### config.mk
export PLATFORM = asap7
export DESIGN_NAME = temporizador_bcd
export DESIGN_NICKNAME = d
export VERILOG_FILES = /design/src/rtl/temporizador_pkg.sv /design/src/rtl/temporizador_bcd_decod7seg.sv /design/src/rtl/temporizador_bcd.sv
export SDC_FILE = /design/constraint.sdc
export NUM_CORES = 1
export LEC_CHECK = 0
export BUFFER_PORTS_ARGS = -buffer_cell BUFx2_ASAP7_75t_R
export CORE_MARGIN = 1
export CORE_UTILIZATION = 34
export CORNER = BC
export DETAILED_ROUTE_END_ITERATION = 7
export PLACE_DENSITY = 0.55
export SLEW_MARGIN = 20
export SYNTH_ARGS = -nofsm -noshare
export SYNTH_HDL_FRONTEND = slang
export SYNTH_SLANG_ARGS = --single-unit
### constraint.sdc
# times in ps, capacitances in fF
create_clock -name clock -period 280 [get_ports clock]
set_input_delay 14 -clock clock [delete_from_list [all_inputs] [get_ports clock]]
set_output_delay 14 -clock clock [all_outputs]
set_load 1 [all_outputs]
### src/rtl/temporizador_pkg.sv
// Shared types and segment constants for the two-digit BCD countdown timer.
package temporizador_pkg;

  typedef enum logic [1:0] {
    OCIOSO   = 2'd0,
    CONTANDO = 2'd1,
    PAUSADO  = 2'd2,
    FIM      = 2'd3
  } estado_t;

  localparam logic [3:0] BCD_MAX = 4'd9;

  // Active-low gfedcba glyphs
  localparam logic [6:0] SEG_TRACO   = 7'b0111111;
  localparam logic [6:0] SEG_C       = 7'b1000110;
  localparam logic [6:0] SEG_P       = 7'b0001100;
  localparam logic [6:0] SEG_F       = 7'b0001110;
  localparam logic [6:0] SEG_APAGADO = 7'b1111111;

  function automatic logic [3:0] clamp_bcd(input logic [3:0] v);
    return (v > BCD_MAX) ? BCD_MAX : v;
  endfunction

endpackage

### src/rtl/temporizador_bcd_decod7seg.sv
// BCD to active-low 7-segment (gfedcba) decoder; non-BCD codes blank the digit.
module decod7seg
  import temporizador_pkg::*;
(
  input  logic [3:0] bcd,
  output logic [6:0] seg
);

  always_comb begin
    seg = SEG_APAGADO;
    case (bcd)
      4'd0: seg = 7'b1000000;
      4'd1: seg = 7'b1111001;
      4'd2: seg = 7'b0100100;
      4'd3: seg = 7'b0110000;
      4'd4: seg = 7'b0011001;
      4'd5: seg = 7'b0010010;
      4'd6: seg = 7'b0000010;
      4'd7: seg = 7'b1111000;
      4'd8: seg = 7'b0000000;
      4'd9: seg = 7'b0010000;
      default: seg = SEG_APAGADO;
    endcase
  end

endmodule

### src/rtl/temporizador_bcd.sv
// Two-digit BCD countdown timer with prescaled tick, run/pause FSM and 7-segment decode.
module temporizador_bcd
  import temporizador_pkg::*;
#(
  parameter int unsigned DIV = 50_000_000
) (
  input  logic       clock,
  input  logic       reset,
  input  logic       carregar,
  input  logic [3:0] carga_dez,
  input  logic [3:0] carga_unid,
  input  logic       iniciar,
  input  logic       pausar,
  output logic [6:0] unid_out,
  output logic [6:0] dez_out,
  output logic [6:0] estado_out,
  output logic       fim
);

  localparam int unsigned PW = $clog2(DIV);

  estado_t       state;
  logic [3:0]    dez;
  logic [3:0]    unid;
  logic [PW-1:0] presc;
  logic          tick;
  logic          start;

  assign tick  = (state == CONTANDO) && (presc == PW'(DIV - 1));
  assign start = iniciar && ((state == OCIOSO) || (state == PAUSADO));

  // Priority: reset > carregar > iniciar > pausar > tick
  always_ff @(posedge clock) begin
    if (reset) begin
      state <= OCIOSO;
      dez   <= 4'd0;
      unid  <= 4'd0;
      presc <= '0;
    end else if (carregar) begin
      state <= OCIOSO;
      dez   <= clamp_bcd(carga_dez);
      unid  <= clamp_bcd(carga_unid);
      presc <= '0;
    end else if (start) begin
      // Resuming from pause keeps the partial prescaler count
      if (state == OCIOSO) presc <= '0;
      state <= CONTANDO;
    end else if (pausar && (state == CONTANDO)) begin
      state <= PAUSADO;
    end else if (state == CONTANDO) begin
      if ((dez == 4'd0) && (unid == 4'd0)) begin
        state <= FIM;
      end else if (tick) begin
        presc <= '0;
        if (unid != 4'd0) begin
          unid <= unid - 4'd1;
          if ((unid == 4'd1) && (dez == 4'd0)) state <= FIM;
        end else begin
          unid <= BCD_MAX;
          dez  <= dez - 4'd1;
        end
      end else begin
        presc <= presc + PW'(1);
      end
    end
  end

  decod7seg u_dec_unid (.bcd(unid), .seg(unid_out));
  decod7seg u_dec_dez  (.bcd(dez),  .seg(dez_out));

  always_comb begin
    estado_out = SEG_TRACO;
    case (state)
      OCIOSO:   estado_out = SEG_TRACO;
      CONTANDO: estado_out = SEG_C;
      PAUSADO:  estado_out = SEG_P;
      FIM:      estado_out = SEG_F;
      default:  estado_out = SEG_TRACO;
    endcase
  end

  assign fim = (state == FIM);

endmodule

==> results.yml, run 1 <==
outcome:
  status: "finished clean"
worst_setup_path:
  start_kind: "register"
  cp.required_ps: 314
  r2r_cells: 10
  arrival_ps: 308
  r2r_start: "presc[12]$_SDFFE_PP0P_"
  startpoint: "presc[12]$_SDFFE_PP0P_"
  end_kind: "register"
  critical_path_class: "register to register"
  ff2ff_setup_slack_ps: 6
  worst-path-max-fanout: 7
yosys:
  syn_inst: 310
  ys.flop_type: "DFFHQNx1"
  synth_area_leaders: "DFFHQNx1 37%, AND2x2 5.4%, OR3x1 5.4%"
  synth_area_sq_um: 39.1
  yosys_warnings: 1
  synth_seq_cells: 50
  yosys-top-cells-count: "50 x DFFHQNx1, 32 x INVx1, 24 x AND2x2, 24 x OR3x1"
  synth_area_per_cell_sq_um: 0.126
  synthDistinctLibCells: 36
  ys_async_sr_fraction_pct: 0
  synth_top_area_cell: "DFFHQNx1"
  synth-seq-area-share_pct: 37.3
  synth.top_cell.area_share_pct: 37.3
  synthMostInstantiatedCell: "DFFHQNx1"
  syn-num-nets: 323
timing:
  worst_slew_pin_slew_ps: 74.5
  drv_slew: 0
  finalCritPeriodShare_pct: 97.8
  clock_skew_ps: 2.98
  finalCriticalPeriod_ps: 274
  grt_setup_unrepaired: "no"
  fmax_mhz: 3650
  hold_viol: 0
  setup_viol: 0
  relSlewSlack_pct: 76.7
floorplanning:
  fp-row-count: 39
  design.die.area_sq_um: 162
  die_w_um: 12.7
  core_area_sq_um: 113
  die_h_um: 12.7
  pin_count: 35
  start_util_pct: 34.7
route:
  avgRoutedWirePerCell_um: 1.49
  routed_wirelength_um: 669
  drt-initial-drc-count: 58
  drcViolationCount: 0
  antenna_left: 0
  drt-vias-per-instance: 6.07
  vias: 2725
  drt-pass1-iter-count: 4
worst_hold_path:
  hp-start: "reset"
  holdPathStages: 3
  hold_class: "primary input to register"
finish:
  final_nets: 384
  fin_area_sq_um: 46.5
  area_delta_synth_final_pct: 18.9
  drive_above_1_share_pct: 39.9
  fillers: 578
  antenna_cells: 0
  multi_input_area_sq_um: 21.5
  seqCellArea_sq_um: 14.6
place:
  globalplace.congestion: 0.505
  placed_area_sq_um: 45.5
  io_buffers: 33
  hpwlAfterDp_um: 526
grt:
  grt_max_degree: 16
  grt-ovfl-total: 0
  grt_pass1_vias: 2695
  grt_pass1_wl_mm: 1.16
  grt_usage_pct: 5.27
clock_network:
  clock_sinks: 50
  cts_tree: "built"
  postCtsHoldBufs: 4
  cts.path.max_buffers: 2
  path_clk_slew_ps: 20
  numCtsBuffers: 5
  ctsResizeCount: 0
  cts_setup_buffers: 0
  ctsRootBufferMaster: "BUFx4"
  h-tree-depth: 2
  insertion_delay_ps: 44
power_and_ir_drop:
  power_w: 0.000550
  p_leak_nw: 31.1
  vdd_drop_max_mv: 3.17
  p_per_area_nw_per_um2: 11800
job:
  drv_cap: 0
[kinds of logic after synthesis]
| logic type | Yosys count | share of synthesized area, % |
|---|---|---|
| other | 1 | 0.112 |
| AOI/OAI and AO/OA | 69 | 19.9 |
| DFF | 50 | 37.3 |
| xor gates and xnor gates | 14 | 5.78 |
| buffers and inverters | 51 | 7.57 |
| and+or+nand+nor | 125 | 29.4 |
[layout by cell type, fill, tap and decap left out, types with 15 or more instances in the layout]
master and instances:
AND3x1 21, AND2x2 24, BUFx3 29, AO21x1 21, DFFHQNx1 50, NAND2x1 19
BUFx2 37, INVx1 32, OAI21x1 15, OR3x1 23
[final cells by class]
| class | count | area share [%] |
|---|---|---|
| multi-input combinational | 208 | 46.3 |
| sequential | 50 | 31.4 |
| timing repair buffer | 69 | 12.2 |
| tap | 78 | 4.89 |
| inverter | 36 | 3.64 |
| clock buffer | 6 | 1.35 |
| clock inverter | 1 | 0.157 |
| tie | 1 | 0.0941 |
[worst max-delay path, cell delays in order, from the launching register on]
cell and delay [ps]:
DFFHQNx1 48, OR4x1 27, OR5x1 38, OR5x1 32, BUFx6f 17, NAND2x2 12
AOI21x1 14, BUFx3 18, OR3x1 19, OA211x2 27, OAI22x1 10
[per-stage QoR]
stage	worst slack, ps	TNS [ps]	hold slack, ps	cells	util [%]
final	6.16	0	3.95	449	41.3
after global routing	0.686	0	2.65	449	41.3
after CTS	7.76	0	2.61	449	41.3
after detailed placement	5.27	0	34.4	438	40.4
after global placement	6.53	0	34.7	438	40.4
after floorplan	-0.208	-0.208	23.3	310	-
[layer usage]
layer / vias to the layer above / wire length [um] / GRT usage, %
M6: 0 / 0 / 0
M7: - / 0 / 0
M5: 0 / 23 / 1.94
M4: 31 / 29 / 1.76
M3: 86 / 329 / 10.5
M2: 1434 / 287 / 11.6
M1: 1174 / - / -
[power breakdown]
part | internal (W) | total [W] | switching [W]
logic | 0.0000631 | 0.000119 | 0.0000556
registers | 0.000286 | 0.000292 | 0.00000602
clock network | 0.0000537 | 0.000140 | 0.0000861
total | 0.000403 | 0.000550 | 0.000148
[path summary, 6_finish.rpt]
kind | to
max | u_dec_unid.seg[6]$_DFF_P_
min | unid[0]$_SDFFE_PP0P_
max reg2reg | u_dec_unid.seg[6]$_DFF_P_
min reg2reg | presc[3]$_SDFFE_PP0P_
[registers in the layout (all words and copies together) (netlist names)]
signal / cells
dez: 4
state: 2
u_dec_dez.seg: 7
unid: 4
presc: 26
u_dec_unid.seg: 7
(Power assumes the default switching activity.)
==> inputs of run 2 (changes only) <==
- SETUP_SLACK_MARGIN: unset -> 15.0
==> run 2 against run 1 <==
Combinational power up 3%. Global-route usage is 0.14 points higher. Maximum frequency grew 1.6%. Largest cell class unchanged. Setup slack gained 4.4 ps. Die area is the same. Register-to-register slack better by 4 ps. Core utilization rose by 1.8 points. Power up 7.5%.
==> results.yml, run 2 (synthesized netlist as in run 1, its figures left out) <==
worst_hold_path:
  hold_class: "primary input to register"
  holdPathStages: 3
clock_network:
  numCtsBuffers: 5
  cts_tree: "built"
  clock_sinks: 50
  insertion_delay_ps: 44
  path_clk_slew_ps: 20
  ctsRootBufferMaster: "BUFx4"
  h-tree-depth: 2
  cts.path.max_buffers: 2
place:
  hpwlAfterDp_um: 537
  globalplace.congestion: 0.525
  dpl.cell_count: 439
  io_buffers: 33
timing:
  fmax_mhz: 3710
  clock_skew_ps: 2.61
  grt_setup_unrepaired: "yes"
  relSlewSlack_pct: 76.7
  finalCriticalPeriod_ps: 269
  hold_viol: 0
  fin_worst_hold_slack_ps: 3.54
  tns_ps: 0
  worst_slew_pin_slew_ps: 74.5
  drv_slew: 0
  setup_viol: 0
  finalCritPeriodShare_pct: 96.2
floorplanning:
  start_util_pct: 34.7
  die_w_um: 12.7
  design.die.area_sq_um: 162
  core_area_sq_um: 113
  fp-row-count: 39
  die_h_um: 12.7
  pin_count: 35
finish:
  antenna_cells: 0
  regMostFlops: "presc"
  final_cell_mix: "50 x DFFHQNx1, 49 x BUFx3, 37 x BUFx2, 31 x INVx1, 23 x OR3x1"
  layout_commonest_cell: "DFFHQNx1"
  final_nets: 401
  postLayoutCoreUtil_pct: 43.1
  area_delta_synth_final_pct: 24.1
  finalNonFillerCells: 466
  drive_above_1_share_pct: 44.3
  largest_reg_flops: 26
grt:
  grt_pass1_wl_mm: 1.18
  grt-ovfl-total: 0
  grt_pass1_vias: 2840
  grt_usage_pct: 5.41
  grt_max_degree: 15
worst_setup_path:
  arrival_ps: 313
  cp.required_ps: 323
  critical_path_class: "register to register"
  r2r_cells: 8
  start_kind: "register"
  end_kind: "register"
  worst-path-max-fanout: 6
job:
  drv_cap: 0
route:
  drcViolationCount: 0
  drt-vias-per-instance: 6.09
  drt-initial-drc-count: 49
  antenna_left: 0
  routed_wirelength_um: 686
  avgRoutedWirePerCell_um: 1.47
  vias: 2838
  drt-pass1-iter-count: 3
power_and_ir_drop:
  netSwitchingPower_w: 0.000148
  power_frac_clock_pct: 29.7
  p_leak_nw: 34.0
  power.internal_w: 0.000443
  swShare_pct: 25.1
  p_per_area_nw_per_um2: 12200
  pwr-share-seq_pct: 49.4
  vdd_drop_max_mv: 4.19
  power_frac_comb_pct: 20.9
outcome:
  status: "finished clean"
run 2: changes by cell type in the layout (fill, tap and decap cells not counted), sizes merged:
| cell | delta |
|---|---|
| INV | -1 |
| BUF | +18 |
run 2: metal layers:
layer	wire [um]	global-route usage, %	share of wire (%)	up-vias
M6	0	0	0	0
M5	22	1.89	3.2	0
M2	281	11.1	41	1512
M7	0	0	0	-
M4	38	1.86	5.5	26
M3	344	11.4	50	92
M1	-	-	-	1208
run 2: repair_timing:
item | in CTS | in global routing
pin swaps | 6 | 10
hold endpoints to repair | 4 | 0
endpoints found under the setup margin | 13 | 12
hold buffers | 4 | 0
resized for setup | 1 | 3
gates cloned | 0 | 0
setup buffers | 8 | 8
run 2: path summary, 6_finish.rpt:
| check | to | from | slack, ps |
|---|---|---|---|
| min reg2reg | presc[24]$_SDFFE_PP0P_ | presc[24]$_SDFFE_PP0P_ | 48 |
| max reg2reg | u_dec_unid.seg[3]$_DFF_P_ | presc[5]$_SDFFE_PP0P_ | 11 |
| max | u_dec_unid.seg[3]$_DFF_P_ | presc[5]$_SDFFE_PP0P_ | 11 |
| min | dez[1]$_SDFFE_PP0P_ | reset | 4 |
run 2: power groups by stage:
stage / clock network, W / registers [W] / logic [W]
after detailed placement: 0 / 0.000303 / 0.000119
final: 0.000176 / 0.000292 / 0.000123
after floorplan: 0 / 0.000303 / 0.0000903
after global placement: 0 / 0.000303 / 0.000119
after CTS: 0.000180 / 0.000292 / 0.000122
after global routing: 0.000187 / 0.000293 / 0.000130
run 2: area by class of cell:
type                    count  area, sq um
fillers                   580         64.1
multi-input cells         208         21.9
flip-flops and latches     50         14.6
inverters                  36         1.74
tie cells                   1       0.0437
clock buffers               7        0.977
repair buffers             86         6.98
well taps                  78         2.27
run 2: critical path: stages, from the launching register on:
cell	delay, ps
DFFHQNx1	41
OR3x1	27
OR5x1	38
OR5x2	47
OA211x2	31
AOI21x1	13
XNOR2x2	28
OR3x1	20
AO221x1	22
run 2: through the flow:
stage | power (W) | area [sq um] | setup WS [ps]
after floorplan | 0.000393 | 39.4 | 0.0502
after global placement | 0.000421 | 45.7 | -0.908
after detailed placement | 0.000422 | 45.7 | -2.96
after CTS | 0.000594 | 47.6 | 12.0
after global routing | 0.000610 | 48.5 | 6.12
final | 0.000592 | 48.5 | 10.6
==> inputs of run 3 (changes only) <==
- CORE_UTILIZATION: 34 -> 51
- PLACE_DENSITY: 0.55 -> 0.75
==> run 3 against run 2 <==
Cell count is 4.3% lower. Worst hold slack worse by 0.72 ps. Power decreased by 1.6%. Critical path depth rose by 1. Core utilization grew 20 points. First-iteration DRC count decreased by 27%. Clock power shrank 6%. Combinational power is essentially flat. Setup slack got worse by 4.4 ps. Flip-flop and latch count unchanged. Non-clock buffer count decreased by 7. Via count shrank 0.32%. Largest cell class unchanged. Largest power group unchanged. Highest routed layer unchanged.
==> results.yml, run 3 (synthesized netlist as in run 1, its figures left out) <==
worst_setup_path:
  critical_path_class: "register to register"
  startpoint: "presc[14]$_SDFFE_PP0P_"
  end_kind: "register"
  worst_path_largest_cell_delay_ps: 46
  worst-path-max-fanout: 8
  slowest_stage: "OR5x2"
  crit_path_frequent_cell: "OA21x2"
  start_kind: "register"
  r2r_start: "presc[14]$_SDFFE_PP0P_"
  crit_family: "simple AND/OR/NAND/NOR gates"
  cp.required_ps: 314
  arrival_ps: 307
  worstPathCellList: "OR4x1 > OR5x1 > OR5x2 > BUFx3 > OA21x2 > OA21x2 > NOR2x1 > OR2x2 > AO32x1"
  path_buf_inv: 1
route:
  drt-vias-per-instance: 6.34
  drt-initial-drc-count: 36
  vias: 2829
  drcViolationCount: 0
  avgRoutedWirePerCell_um: 1.48
  drt-pass1-iter-count: 4
  antenna_left: 0
  routed_wirelength_um: 660
timing:
  worst_slew_pin_slew_ps: 74.9
  grt_setup_unrepaired: "yes"
  setup_viol: 0
  relSlewSlack_pct: 76.6
  fmax_mhz: 3650
  tns_ps: 0
  drv_slew: 0
  finalCritPeriodShare_pct: 97.8
  finalCriticalPeriod_ps: 274
  clock_skew_ps: 4.71
  hold_viol: 0
  setup_ws_ps: 6.25
job:
  drv_cap: 0
finish:
  drive_above_1_share_pct: 43.5
  final_cell_mix: "50 x DFFHQNx1, 42 x BUFx2, 40 x BUFx3, 30 x INVx1, 22 x OR3x1"
  largest_reg_flops: 26
  area_delta_synth_final_pct: 21.7
  final_nets: 394
  regMostFlops: "presc"
  multi_input_area_sq_um: 21.8
  fillers: 409
  layout_commonest_cell: "DFFHQNx1"
  antenna_cells: 0
  seqCellArea_sq_um: 14.6
worst_hold_path:
  hp-start: "reset"
  hold_class: "primary input to register"
outcome:
  status: "finished clean"
clock_network:
  cts_tree: "built"
  clock_sinks: 50
  cts.path.max_buffers: 2
  numCtsBuffers: 5
  path_clk_slew_ps: 34
  insertion_delay_ps: 42
  ctsRootBufferMaster: "BUFx2"
  h-tree-depth: 2
place:
  dp_slack_ps: -2.41
  hpwlAfterDp_um: 517
  io_buffers: 33
  globalplace.congestion: 0.565
power_and_ir_drop:
  p_per_area_nw_per_um2: 12200
  power_w: 0.000582
  p_leak_nw: 33.2
  vdd_drop_max_mv: 3.50
floorplanning:
  start_util_pct: 52.1
  die_w_um: 10.8
  pin_count: 35
  design.die.area_sq_um: 116
  die_h_um: 10.8
  core_area_sq_um: 75.1
  fp-row-count: 32
grt:
  grt_pass1_vias: 2642
  grt_max_degree: 22
  grt-ovfl-total: 0
  grt_pass1_wl_mm: 1.13
  grt_usage_pct: 7.51
run 3: changes by cell type in the layout (fill, tap and decap cells not counted), moves of 2 or more:
cell | previous run | this run
BUFx3 | 49 | 40
BUFx2 | 37 | 42
BUFx4 | 5 | 0
BUFx6f | 0 | 3
BUFx12 | 2 | 0
NOR2x1 | 6 | 8
NOR2x2 | 2 | 0
run 3: what timing repair did:
action / CTS / global route
gates resized for setup: 4 / 3
hold buffers: 3 / 0
setup buffers: 8 / 2
pin swaps: 8 / 13
hold endpoints to repair: 4 / 0
setup endpoints to repair: 11 / 16
run 3: report_power, final:
group	internal, W	switching (W)	leakage, nW
clock network	0.0000787	0.0000871	0.766
registers	0.000286	0.00000609	8.11
logic	0.0000666	0.0000576	24.3
run 3: layout make-up:
type	instances	share of cell area (%)
timing repair buffer	79	13.8
clock inverter	1	0.153
clock buffer	7	1.84
tap	64	3.92
multi-input combinational	208	45.9
tie	1	0.0919
inverter	36	3.68
sequential	50	30.6
run 3: worst paths after layout:
kind | end | slack [ps] | cells after the start
min reg2reg | presc[3]$_SDFFE_PP0P_ | 47 | 2
min | u_dec_unid.seg[6]$_DFF_P_ | 3 | 3
max | u_dec_unid.seg[5]$_DFF_P_ | 6 | 9
max reg2reg | u_dec_unid.seg[5]$_DFF_P_ | 6 | 9
run 3: metal layers:
metal  track usage, %  routed length, um
M7                  0                  0
M6                  0                  0
M5               2.57                 26
M4               2.15                 45
M3               14.9                326
M2               17.0                261
run 3: metrics by stage:
step	utilization [%]	std cells	cell area (sq um)	hold WS (ps)
final	63.3	446	47.6	2.82
after CTS	62.9	444	47.2	1.18
after floorplan	-	310	39.4	23.3
after global routing	63.3	446	47.6	0.658
after global placement	60.2	425	45.3	34.5
after detailed placement	60.2	425	45.3	35.5
run 3: worst min-delay path, cell delays in order:
cell and delay [ps]:
BUFx2 17, BUFx2 19, OAI22x1 7
